### src/rtl/rast_tri_arb_pkg.sv
// Shared types and constants for the triangle arbiter: FSM states, power-on
// configuration and the subSample one-hot decode.
package rast_tri_arb_pkg;

  typedef enum logic [1:0] {
    ST_RUN   = 2'd0,
    ST_DRAIN = 2'd1,
    ST_QUIET = 2'd2,
    ST_APPLY = 2'd3
  } state_e;

  // Default screen is 512.0 in fixed point; the top shifts by its RADIX.
  localparam int unsigned DEF_SCREEN_WHOLE = 32'd512;
  localparam logic [3:0]  DEF_SUBSAMPLE    = 4'b0100;
  localparam logic [1:0]  DEF_SS_W_LG2     = 2'd1;

  typedef struct packed {
    logic       legal;
    logic [1:0] lg2;
  } ss_dec_t;

  function automatic ss_dec_t ss_decode(input logic [3:0] ss);
    ss_dec_t r;
    case (ss)
      4'b1000: r = '{legal: 1'b1, lg2: 2'd0};
      4'b0100: r = '{legal: 1'b1, lg2: 2'd1};
      4'b0010: r = '{legal: 1'b1, lg2: 2'd2};
      4'b0001: r = '{legal: 1'b1, lg2: 2'd3};
      default: r = '{legal: 1'b0, lg2: 2'd0};
    endcase
    return r;
  endfunction

endpackage

### src/rtl/rast_rr_arb2.sv
// Two-way round-robin arbiter: the grant is combinational from the valids and
// the pointer; the pointer follows the winner only when a transfer happens.
module rast_rr_arb2 (
  input  logic       clk,
  input  logic       rst_n,
  input  logic [1:0] vld,
  input  logic       adv,
  output logic [1:0] grant
);

  logic ptr_q;
  logic ptr_d;

  // Grant: a lone requester wins; on a tie the one not holding the pointer wins.
  always_comb begin
    grant = 2'b00;
    case (vld)
      2'b01:   grant = 2'b01;
      2'b10:   grant = 2'b10;
      2'b11:   grant = ptr_q ? 2'b01 : 2'b10;
      default: grant = 2'b00;
    endcase
  end

  // Pointer next state: move to the granted index on a transfer only.
  always_comb begin
    if (adv && (grant != 2'b00)) begin
      ptr_d = grant[1];
    end else begin
      ptr_d = ptr_q;
    end
  end

  // Pointer register; reset to 1 so requester 0 wins the first tie.
  always_ff @(posedge clk or negedge rst_n) begin
    if (!rst_n) begin
      ptr_q <= 1'b1;
    end else begin
      ptr_q <= ptr_d;
    end
  end

endmodule

### src/rtl/rast_tri_arb.sv
// Arbitrates two triangle sources into a single registered rasterizer stage and
// applies screen/subSample changes only after the pipe has drained and gone quiet.
module rast_tri_arb
  import rast_tri_arb_pkg::*;
#(
  parameter int SIGFIG    = 24,
  parameter int RADIX     = 10,
  parameter int VERTS     = 3,
  parameter int AXIS      = 3,
  parameter int COLORS    = 3,
  parameter int DRAIN_CYC = 16
) (
  input  logic                                          clk,
  input  logic                                          rst_RnnnnL,
  input  logic [1:0]                                    req_vld_R0H,
  input  logic signed [1:0][VERTS-1:0][AXIS-1:0][SIGFIG-1:0] req_tri_R0S,
  input  logic [1:0][COLORS-1:0][SIGFIG-1:0]            req_color_R0U,
  output logic [1:0]                                    req_rdy_R0H,
  input  logic                                          halt_RnnnnL,
  output logic signed [VERTS-1:0][AXIS-1:0][SIGFIG-1:0] tri_R10S,
  output logic [COLORS-1:0][SIGFIG-1:0]                 color_R10U,
  output logic                                          validTri_R10H,
  output logic                                          src_R10U,
  input  logic                                          cfg_vld_RnnnnH,
  input  logic signed [1:0][SIGFIG-1:0]                 cfg_screen_RnnnnS,
  input  logic [3:0]                                    cfg_subSample_RnnnnU,
  output logic                                          cfg_rdy_RnnnnH,
  output logic signed [1:0][SIGFIG-1:0]                 screen_RnnnnS,
  output logic [3:0]                                    subSample_RnnnnU,
  output logic [1:0]                                    ss_w_lg2_RnnnnS,
  output logic                                          cfg_err_RnnnnH,
  output logic                                          busy_RnnnnH
);

  localparam logic [SIGFIG-1:0] DEF_SCR  = SIGFIG'(DEF_SCREEN_WHOLE) << RADIX;
  localparam logic [4:0]        QUIET_LAST = 5'(DRAIN_CYC - 1);

  state_e state_q, state_d;
  logic [4:0] cnt_q, cnt_d;
  logic valid_q, valid_d, src_q, src_d;
  logic [VERTS-1:0][AXIS-1:0][SIGFIG-1:0] tri_q, tri_d;
  logic [COLORS-1:0][SIGFIG-1:0] color_q, color_d;
  logic [1:0][SIGFIG-1:0] screen_q, screen_d;
  logic [3:0] ss_q, ss_d;
  logic [1:0] lg2_q, lg2_d;
  logic err_q, err_d, cfg_rdy_q, cfg_rdy_d, busy_q, busy_d;

  logic [1:0] grant_s;
  logic load_ok_s, load_s;
  ss_dec_t dec_s;

  assign load_ok_s = (state_q == ST_RUN) && (!valid_q || halt_RnnnnL);
  assign load_s    = load_ok_s && (req_vld_R0H != 2'b00);
  assign dec_s     = ss_decode(cfg_subSample_RnnnnU);
  // Gated by reset so no requester sees an accept while the block is held in reset.
  assign req_rdy_R0H = grant_s & {2{load_ok_s & rst_RnnnnL}};

  rast_rr_arb2 u_rr (
    .clk   (clk),
    .rst_n (rst_RnnnnL),
    .vld   (req_vld_R0H),
    .adv   (load_ok_s),
    .grant (grant_s)
  );

  // Output stage next state: load wins over consume, consume only drops the valid.
  always_comb begin
    valid_d = valid_q;
    src_d   = src_q;
    tri_d   = tri_q;
    color_d = color_q;
    if (load_s) begin
      valid_d = 1'b1;
      src_d   = grant_s[1];
      tri_d   = req_tri_R0S[grant_s[1]];
      color_d = req_color_R0U[grant_s[1]];
    end else if (valid_q && halt_RnnnnL) begin
      valid_d = 1'b0;
    end else begin
      valid_d = valid_q;
    end
  end

  // Config FSM next state, quiet counter and configuration update.
  always_comb begin
    state_d  = state_q;
    cnt_d    = 5'd0;
    screen_d = screen_q;
    ss_d     = ss_q;
    lg2_d    = lg2_q;
    err_d    = err_q;
    case (state_q)
      ST_RUN: begin
        if (cfg_vld_RnnnnH) state_d = ST_DRAIN;
        else                state_d = ST_RUN;
      end
      ST_DRAIN: begin
        if (!valid_q) state_d = ST_QUIET;
        else          state_d = ST_DRAIN;
      end
      ST_QUIET: begin
        if (cnt_q == QUIET_LAST) state_d = ST_APPLY;
        else if (halt_RnnnnL)    cnt_d   = cnt_q + 5'd1;
        else                     cnt_d   = 5'd0;
      end
      ST_APPLY: begin
        state_d = ST_RUN;
        if (dec_s.legal) begin
          screen_d = cfg_screen_RnnnnS;
          ss_d     = cfg_subSample_RnnnnU;
          lg2_d    = dec_s.lg2;
          err_d    = 1'b0;
        end else begin
          err_d    = 1'b1;
        end
      end
      default: state_d = ST_RUN;
    endcase
    cfg_rdy_d = (state_d == ST_APPLY);
    busy_d    = (state_d != ST_RUN) || valid_d;
  end

  // All state: FSM, output stage and configuration registers.
  always_ff @(posedge clk or negedge rst_RnnnnL) begin
    if (!rst_RnnnnL) begin
      state_q   <= ST_RUN;
      cnt_q     <= 5'd0;
      valid_q   <= 1'b0;
      src_q     <= 1'b0;
      tri_q     <= '0;
      color_q   <= '0;
      screen_q  <= {DEF_SCR, DEF_SCR};
      ss_q      <= DEF_SUBSAMPLE;
      lg2_q     <= DEF_SS_W_LG2;
      err_q     <= 1'b0;
      cfg_rdy_q <= 1'b0;
      busy_q    <= 1'b0;
    end else begin
      state_q   <= state_d;
      cnt_q     <= cnt_d;
      valid_q   <= valid_d;
      src_q     <= src_d;
      tri_q     <= tri_d;
      color_q   <= color_d;
      screen_q  <= screen_d;
      ss_q      <= ss_d;
      lg2_q     <= lg2_d;
      err_q     <= err_d;
      cfg_rdy_q <= cfg_rdy_d;
      busy_q    <= busy_d;
    end
  end

  assign validTri_R10H    = valid_q;
  assign src_R10U         = src_q;
  assign tri_R10S         = tri_q;
  assign color_R10U       = color_q;
  assign screen_RnnnnS    = screen_q;
  assign subSample_RnnnnU = ss_q;
  assign ss_w_lg2_RnnnnS  = lg2_q;
  assign cfg_err_RnnnnH   = err_q;
  assign cfg_rdy_RnnnnH   = cfg_rdy_q;
  assign busy_RnnnnH      = busy_q;

endmodule

### config.mk
export PLATFORM = ihp-sg13g2
export DESIGN_NAME = rast_tri_arb
export DESIGN_NICKNAME = d
export VERILOG_FILES = /design/src/rtl/rast_tri_arb_pkg.sv /design/src/rtl/rast_rr_arb2.sv /design/src/rtl/rast_tri_arb.sv
export SDC_FILE = /design/constraint.sdc
export NUM_CORES = 1
export LEC_CHECK = 0
export ABC_CLOCK_PERIOD_IN_PS = 1200
export BUFFER_PORTS_ARGS = -buffer_cell sg13g2_buf_2
export CAP_MARGIN = 30
export CORE_AREA = 18 18 320 323
export DETAILED_ROUTE_END_ITERATION = 6
export DIE_AREA = 0 0 338 341
export GPL_TIMING_DRIVEN = 0
export PLACE_DENSITY = 0.67
export SETUP_SLACK_MARGIN = 0.4
export SLEW_MARGIN = 40
export SYNTH_ARGS = -nofsm -noshare
export SYNTH_HDL_FRONTEND = slang
export SYNTH_HIERARCHICAL = 1
export SYNTH_SLANG_ARGS = --single-unit
### constraint.sdc
create_clock -name clk -period 1.2 [get_ports clk]
set_input_delay 0.24 -clock clk [delete_from_list [all_inputs] [get_ports clk]]
set_output_delay 0.24 -clock clk [all_outputs]
set_load 0.02 [all_outputs]
==> metrics, run 1 <==
status=finished with violations; failing checks=setup timing; Final min period=1.566 ns; Num Clock Sinks=355; RSZ-0062 raised after global routing=true; pre-CTS WS=-1.549 ns; MaxCap Viol Count=0; Layout Nets=3736; initial antenna violation count=0; Final Hold Viols=0; initial core utilization=33.52%; total routed wirelength=129300 µm; period utilization=130.5%; remaining global-route overflow=0; final setup violation count=326; fraction of layout cells with a size suffix above 1=64.98%; WL per Instance=41.65 µm; Cells after Synth=1792; crit end category=register; Synth area leader=dfrbpq_1; WHS=0.1270 ns; # Taps=0; Ys Warns=4; Critical Path AT=1.72 ns; io pins=983; Most used DFF post-synth=dfrbpq_1; CP required=1.36 ns; DRT antenna net count=0; largest net degree at the start of global routing=11; vias in the first global route=19160; top post-synthesis cells by area=dfrbpq_1 (57%), a21oi_1 (17%), nor2b_1 (8.7%), nor2_1 (7.1%), mux2_1 (3.0%); worst-case clock buffer depth=3; FF+latch count, synth=355; actual slew at the worst max-slew pin=0.2611 ns; post-synthesis sequential area ratio=56.91%; number of buffers inserted by hold repair at cts=0; Die ar.=115300 µm²; Peak VDD IR=20.23 mV; Rows=80; syn nets=2426; P&R area growth vs syn=79.29%; compound-cell area share of the yosys netlist=17.75%; final number of max-transition violations=0; PD cells=1252 nW/µm²; DRT Pass-1 Iters=5; worst skew pair latency=0.28 ns; cell area after synthesis=30560 µm²; Max Clk Rate=638.8 MHz; most common library cells after synthesis=a21oi_1 (582), dfrbpq_1 (355), nor2_1 (300), nor2b_1 (292), buf_1 (75); post-route setup slack=-0.3656 ns; clk slew on worst S/H paths=0.03 ns; largest family of logic cells by synthesized area=compound AO/OA/AOI/OAI gates; post-synthesis xor/xnor area fraction=0.3325%; # DRC=0; fill cell count=4479; Worst Setup Start Kind=register; CP max FO=8; post-synthesis simple-gate area fraction=17.01%; Synth cell types=29; Total Routing Usage GR=13.49%; Leak=2924 nW; CTS tree=built; Inserted Diodes=0; post-synthesis mux area share=3.028%; Die Wd=338 µm; Max-slew headroom=89.59%; die height=341 µm; Core Region=91160 µm²; Mean Syn Cell Area=17.05 µm²; Synth top area share=56.91%; GPL Wtd Cong=0.6230; via count=19030; PortBufs=979; Starting DRT DRC Count=1266; max-fanout violation count=0; Num CTS Buffers=54; DP Wirelength=106700 µm; Hold Crit Class=primary input to register; most frequent cell after synthesis=a21oi_1; DR vias/cell=6.129; clock skew=0.007302 ns; root buffer cell=buf_16; global-route wire length before repair=169500 µm; Crit Path Class=register to register; htree depth=3
## registers in the layout (all words and copies together), names as in the netlist
name,count
subSample_RnnnnU,4
validTri_R10H,1
busy_RnnnnH,1
screen_RnnnnS,48
tri_R10S,216
src_R10U,1
cfg_err_RnnnnH,1
state_q,2
cfg_rdy_RnnnnH,1
ss_w_lg2_RnnnnS,2
cnt_q,5
color_R10U,72
u_rr/ptr_q,1
## layer usage
layer | wire length [µm] | GRT usage, % | up-vias
Metal5 | 555 | 0.2297 | -
Metal4 | 5784 | 0.4924 | 12
Metal3 | 58590 | 22.29 | 632
Metal2 | 64350 | 31.75 | 9411
Metal1 | - | - | 8970
## report_power, final
group	internal (W)	switching, W
logic	0.0163	0.0155
clock network	0.00702	0.00370
registers	0.0239	0.00226
## worst paths after layout
check | endpoint | start | depth (start not counted) | slack, ns
max | tri_R10S[94]$_DFFE_PN0P_ | u_rr/ptr_q$_DFFE_PN1P_ | 15 | -0.37
min | subSample_RnnnnU[1]$_DFFE_PN0P_ | cfg_subSample_RnnnnU[1] | 3 | 0.13
max reg2reg | tri_R10S[94]$_DFFE_PN0P_ | u_rr/ptr_q$_DFFE_PN1P_ | 15 | -0.37
min reg2reg | cfg_rdy_RnnnnH$_DFF_PN0_ | cnt_q[4]$_DFF_PN0_ | 1 | 0.27
max in group asynchronous | tri_R10S[213]$_DFFE_PN0P_ | rst_RnnnnL | 5 | 0.02
min in group asynchronous | tri_R10S[69]$_DFFE_PN0P_ | rst_RnnnnL | 2 | 0.43
## cells by family after synthesis
family,count (synthesis)
compound gates,595
xor+xnor,7
flops,355
buf+inv,154
simple gates,630
mux,51
## what timing repair did
action,CTS,global route
setup buffers,37,34
setup endpoints to repair,1017,1007
gates resized for setup,458,447
pin swaps,14,70
## cell usage in the layout, fill, tap and decap left out
| master | n |
|---|---|
| nor2_1 | 148 |
| buf_8 | 106 |
| a22oi_1 | 1 |
| and3_1 | 1 |
| a21oi_1 | 131 |
| nor2b_2 | 49 |
| and4_1 | 2 |
| nand4_1 | 1 |
| dfrbpq_1 | 353 |
| inv_1 | 11 |
| buf_2 | 1001 |
| inv_2 | 1 |
| xor2_1 | 3 |
| a221oi_1 | 2 |
| nor2b_1 | 243 |
| a21o_1 | 4 |
| nand2_2 | 1 |
| dfrbpq_2 | 2 |
| nor2_2 | 152 |
| nand3_1 | 8 |
| buf_1 | 97 |
| nor3_1 | 3 |
| and2_1 | 3 |
| nand2b_1 | 4 |
| buf_16 | 213 |
| or3_1 | 1 |
| a21oi_2 | 451 |
| o21ai_1 | 6 |
| and3_2 | 2 |
| xnor2_1 | 4 |
| nor4_2 | 1 |
| nor3_2 | 1 |
| nand2_1 | 8 |
| or2_1 | 2 |
| buf_4 | 37 |
| mux2_1 | 51 |
## metrics by stage
stage                     std cells  power (W)  utilization (%)  TNS (ns)  area, µm²
after floorplan                1792    0.03936                -         0      34450
after global placement         2771    0.04869            47.53  -1277.96      43330
after detailed placement       2970    0.05012            49.12   -392.60      44770
after CTS                      3065    0.06508            56.16    -51.05      51200
after global routing           3104    0.07106            60.10    -89.74      54790
final                          3104    0.06859            60.10    -59.86      54790
## final cells by class
class                           count  area [µm²]  share of cell area, %
Timing Repair Buffer             1254       15050                  27.48
Buffer                            142        4799                  8.759
Clock buffer                       58        2631                  4.802
Multi-Input combinational cell   1283       14840                  27.09
Sequential cell                   355       17390                  31.75
Inverter                           12       67.13                 0.1225
## critical path, stage by stage, from the launching register on
cell and delay [ns]:
dfrbpq_2 0.18, nand2b_1 0.08, and2_1 0.09, buf_8 0.09
buf_16 0.07, buf_16 0.07, buf_2 0.09, buf_16 0.08
buf_16 0.07, buf_16 0.07, buf_16 0.08, buf_16 0.07
buf_4 0.09, buf_16 0.08, a21oi_2 0.14, a21oi_2 0.08
No activity file was read; power rests on OpenSTA's default activity.
==> run 2: changes to the inputs <==
- ABC_CLOCK_PERIOD_IN_PS: 1200 -> 1300
- clock period: 1.2 -> 1.3 ns (I/O delays scaled with it)
==> metrics, run 2 (synthesized netlist as in run 1, its figures left out) <==
final number of max-transition violations=0; reg-to-reg slack, setup=-0.24 ns; Peak VDD IR=13.36 mV; die height=341 µm; GPL Wtd Cong=0.6431; Layout Nets=3737; Critical Path AT=1.70 ns; Max-slew headroom=89.82%; CTS tree=built; Max Clk Rate=650.5 MHz; total routed wirelength=129800 µm; Num Clock Sinks=355; Hold Crit Class=primary input to register; remaining global-route overflow=0; DP Wirelength=107200 µm; worst r2r src=u_rr/ptr_q$_DFFE_PN1P_; Placement Cell Area=44630 µm²; DRT Pass-1 Iters=5; PD cells=1144 nW/µm²; # DRC=0; CP required=1.47 ns; htree depth=3; initial core utilization=33.52%; worst r2r dst=tri_R10S[133]$_DFFE_PN0P_; initial antenna violation count=0; Die ar.=115300 µm²; Starting DRT DRC Count=1254; fraction of layout cells with a size suffix above 1=62.25%; via count=18970; post-layout util=59.87%; most frequent cells in the layout=buf_2 (1017), a21oi_2 (455), dfrbpq_1 (352); RSZ-0062 raised after global routing=true; WL per Instance=41.80 µm; clk slew on worst S/H paths=0.03 ns; worst-case clock buffer depth=3; worst setup path end=tri_R10S[133]$_DFFE_PN0P_; PortBufs=979; max-fanout violation count=0; Largest register FFs=216; CP max FO=8; largest net degree at the start of global routing=11; post-route setup slack=-0.2372 ns; Inserted Diodes=0; DRT antenna net count=0; io pins=983; clock skew=0.01575 ns; Final min period=1.537 ns; Total Routing Usage GR=13.64%; Final Hold Viols=0; MaxCap Viol Count=0; final setup violation count=331; Core Region=91160 µm²; P&R area growth vs syn=78.60%; crit end category=register; vias in the first global route=19230; Num CTS Buffers=54; worst skew pair latency=0.29 ns; Crit Path Class=register to register; Die Wd=338 µm; Leak=2940 nW; DR vias/cell=6.110; Rows=80; number of buffers inserted by hold repair at cts=0; # Taps=0; critical path startpoint=u_rr/ptr_q$_DFFE_PN1P_; status=finished with violations; Finished Cell Area=54580 µm²; root buffer cell=buf_16; Worst Setup Start Kind=register; worst r2r path cells=16; period utilization=118.2%; failing checks=setup timing; global-route wire length before repair=172000 µm; most common cell after layout, fill and taps aside=buf_2; actual slew at the worst max-slew pin=0.2553 ns
-- run 2: cell count changes in the layout (fill, tap and decap cells not counted), sizes merged --
cell,change
buf,+1
-- run 2: cell type report --
type | instances | area [µm²]
multi-input combinational | 1283 | 14530
fill | 4470 | 36580
buffer | 142 | 4799
clock buffer | 58 | 2631
inverter | 12 | 65.32
timing repair buffer | 1255 | 15160
sequential | 355 | 17400
-- run 2: timing repair --
| item | 4_1_cts | 5_1_grt |
|---|---|---|
| gates resized for setup | 530 | 317 |
| pin swaps | 40 | 60 |
| endpoints found under the setup margin | 842 | 946 |
| setup buffers | 43 | 32 |
| cloned | 0 | 0 |
-- run 2: worst max-delay path, cell delays in order (launching register included) --
cell and delay (ns):
dfrbpq_2 0.18, nand2b_1 0.07, and2_1 0.07, buf_2 0.08, buf_8 0.08, buf_16 0.07
buf_1 0.08, buf_8 0.08, buf_16 0.07, buf_16 0.07, buf_16 0.09, buf_16 0.08
buf_16 0.07, buf_8 0.08, buf_16 0.08, a21oi_2 0.09, a21oi_2 0.06
-- run 2: worst min-delay path by stage --
stage / from / endpoint / slack [ns] / cells past startpoint
2_1_floorplan: cnt_q[4]$_DFF_PN0_ / cfg_rdy_RnnnnH$_DFF_PN0_ / 0.24 / 1
3_3_place_gp: cnt_q[4]$_DFF_PN0_ / cfg_rdy_RnnnnH$_DFF_PN0_ / 0.25 / 1
3_5_place_dp: cnt_q[4]$_DFF_PN0_ / cfg_rdy_RnnnnH$_DFF_PN0_ / 0.27 / 1
4_1_cts: cfg_subSample_RnnnnU[2] / ss_w_lg2_RnnnnS[1]$_DFFE_PN0P_ / 0.07 / 2
5_1_grt: cfg_subSample_RnnnnU[1] / subSample_RnnnnU[1]$_DFFE_PN0P_ / 0.07 / 3
6_report: cfg_subSample_RnnnnU[2] / ss_w_lg2_RnnnnS[1]$_DFFE_PN0P_ / 0.14 / 2
-- run 2: power by group --
part	switching, W	internal (W)	total [W]
sequential	0.00196	0.0220	0.0240
clock	0.00343	0.00648	0.00992
combinational	0.0140	0.0146	0.0286
total	0.0194	0.0431	0.0625
-- run 2: metal layers --
| layer | vias up | global-route usage (%) | routed length, µm |
|---|---|---|---|
| Metal3 | 687 | 21.62 | 55950 |
| Metal2 | 9279 | 32.87 | 66270 |
| Metal4 | 22 | 1.028 | 7184 |
| Metal5 | - | 0.1343 | 393 |
| Metal1 | 8984 | - | - |
-- run 2: stage by stage --
step | cells | power (W) | setup TNS [ns] | setup slack (ns) | hold WS [ns]
after CTS | 3067 | 0.06013 | -13.72 | -0.2962 | 0.06756
after floorplan | 1792 | 0.03562 | 0 | 0.1199 | 0.2425
final | 3105 | 0.06245 | -29.10 | -0.2372 | 0.1371
after detailed placement | 2966 | 0.04532 | -353.47 | -1.338 | 0.2687
after global routing | 3105 | 0.06464 | -55.88 | -0.3513 | 0.06590
after global placement | 2771 | 0.04418 | -1229.47 | -3.927 | 0.2531
==> run 3: changes to the inputs <==
- ABC_CLOCK_PERIOD_IN_PS: 1300 -> 1900
- CORE_AREA: 18 18 320 323 -> 18 18 321 324
- DIE_AREA: 0 0 338 341 -> 0 0 339 342
- PLACE_DENSITY: 0.67 -> 0.64
- RECOVER_POWER: not set -> 50
- clock period: 1.3 -> 1.9 ns (I/O delays scaled with it)
==> metrics, run 3 (synthesized netlist as in run 1, its figures left out) <==
# Taps=0; fraction of layout cells with a size suffix above 1=32.93%; number of buffers inserted by hold repair at cts=0; DP Wirelength=106600 µm; cell internal pwr=0.02411 W; Die Wd=339 µm; Largest register FFs=216; Placement Cell Area=40850 µm²; CP required=1.52 ns; Hold Crit Class=primary input to register; GPL Wtd Cong=0.6952; worst skew pair latency=0.28 ns; final setup violation count=0; final number of max-transition violations=0; Final Hold Viols=0; max incr delay on CP=0.25 ns; clk slew on worst S/H paths=0.03 ns; Finished Cell Area=44680 µm²; Layout Nets=3684; Critical Path AT=1.31 ns; most common cell after layout, fill and taps aside=buf_2; Final min period=1.692 ns; remaining global-route overflow=0; Slowest-stage cell, CP=buf_1; Die ar.=115900 µm²; # DRC=0; max-fanout violation count=0; crit end category=output port; actual slew at the worst max-slew pin=0.2799 ns; MaxCap Viol Count=0; DR vias/cell=5.967; global-route wire length before repair=167300 µm; worst-case clock buffer depth=3; P&R area growth vs syn=46.21%; Inserted Diodes=0; Crit Path Class=primary input to output port; Switching Power=0.01146 W; WL per Instance=40.73 µm; root buffer cell=buf_16; DRT antenna net count=0; initial antenna violation count=0; via count=18210; vias in the first global route=18900; PD cells=796.3 nW/µm²; Num Clock Sinks=355; Starting DRT DRC Count=1240; largest net degree at the start of global routing=11; initial core utilization=33.42%; clock skew=0.006522 ns; period utilization=89.05%; Clk pwr share=19.0%; io pins=983; Core Region=91450 µm²; CP Buf/Inv Count=6; post-layout util=48.86%; RSZ-0062 raised after global routing=true; Comb pwr share=35.3%; Cell Chain, Critical Path=buf_8, buf_16, buf_1, buf_1, buf_8, and3_2, buf_8; Seq pwr share=45.7%; CP max FO=8; Num CTS Buffers=54; Max-slew headroom=88.84%; status=finished clean; CTS tree=built; cell mode on critical path=buf_8; Worst Setup Start Kind=primary input; Total Routing Usage GR=13.30%; Max Clk Rate=591.0 MHz; total routed wirelength=124300 µm; htree depth=3; Rows=80; PortBufs=979; most frequent cells in the layout=buf_2 (788), a21oi_1 (544), buf_1 (439); DRT Pass-1 Iters=5; Net Sw Frac=32.21%; Leak=3259 nW; die height=342 µm; Peak VDD IR=9.420 mV; delay-heaviest family, CP=buffers and inverters
[run 3: path summary, 6_finish.rpt]
check,depth (start not counted),slack (ns),endpoint,start
max,7,0.21,req_rdy_R0H[1],rst_RnnnnL
min,3,0.27,subSample_RnnnnU[1]$_DFFE_PN0P_,cfg_subSample_RnnnnU[1]
max reg2reg,12,0.34,tri_R10S[74]$_DFFE_PN0P_,u_rr/ptr_q$_DFFE_PN1P_
min reg2reg,1,0.28,cfg_rdy_RnnnnH$_DFF_PN0_,cnt_q[4]$_DFF_PN0_
max in group asynchronous,7,0.37,tri_R10S[143]$_DFFE_PN0P_,rst_RnnnnL
min in group asynchronous,3,0.49,u_rr/ptr_q$_DFFE_PN1P_,rst_RnnnnL
[run 3: cell type report]
| cell class | instances | area, µm² |
|---|---|---|
| buffer | 142 | 1740 |
| clock buffer | 58 | 2631 |
| fill | 5384 | 46770 |
| inverter | 12 | 65.32 |
| multi-input combinational | 1283 | 11860 |
| sequential | 355 | 17390 |
| timing repair buffer | 1202 | 10990 |
[run 3: timing repair]
action,in CTS,in global routing
endpoints found under the setup margin,343,264
pin swaps,3,3
gates resized for setup,175,163
cloned,0,0
setup buffers,13,9
[run 3: worst min-delay path: cells and delay by family]
kind / cells / cell delay (ns)
AND/OR/NAND/NOR: 1 / 0.04
AO/OA/AOI/OAI: 1 / 0.04
buffers and inverters: 1 / 0.06
[run 3: stage by stage]
stage	hold WS, ns	total power (W)	instances	TNS (ns)	setup slack (ns)
2_1_floorplan	0.2425	0.02203	1792	0	0.4072
3_3_place_gp	0.2608	0.02796	2771	-1039.78	-3.405
3_5_place_dp	0.2697	0.02859	2965	-125.70	-0.7915
4_1_cts	0.1996	0.03582	3036	0	0.1687
5_1_grt	0.1938	0.03708	3052	0	0.1014
6_report	0.2670	0.03558	3052	0	0.2080
[run 3: power groups by stage]
stage	Combinational (W)	Clock [W]	Sequential, W
6_report	0.0126	0.00674	0.0163
5_1_grt	0.0135	0.00702	0.0165
4_1_cts	0.0128	0.00675	0.0163
3_5_place_dp	0.0123	0	0.0163
3_3_place_gp	0.0116	0	0.0164
2_1_floorplan	0.00396	0	0.0181
[run 3: layer usage]
| layer | global-route usage, % | wire length [µm] | share of wire [%] |
|---|---|---|---|
| Metal3 | 23.42 | 60450 | 49 |
| Metal4 | 0.3588 | 3773 | 3.0 |
| Metal5 | 0.02913 | 30 | 0.024 |
| Metal2 | 30.03 | 60050 | 48 |
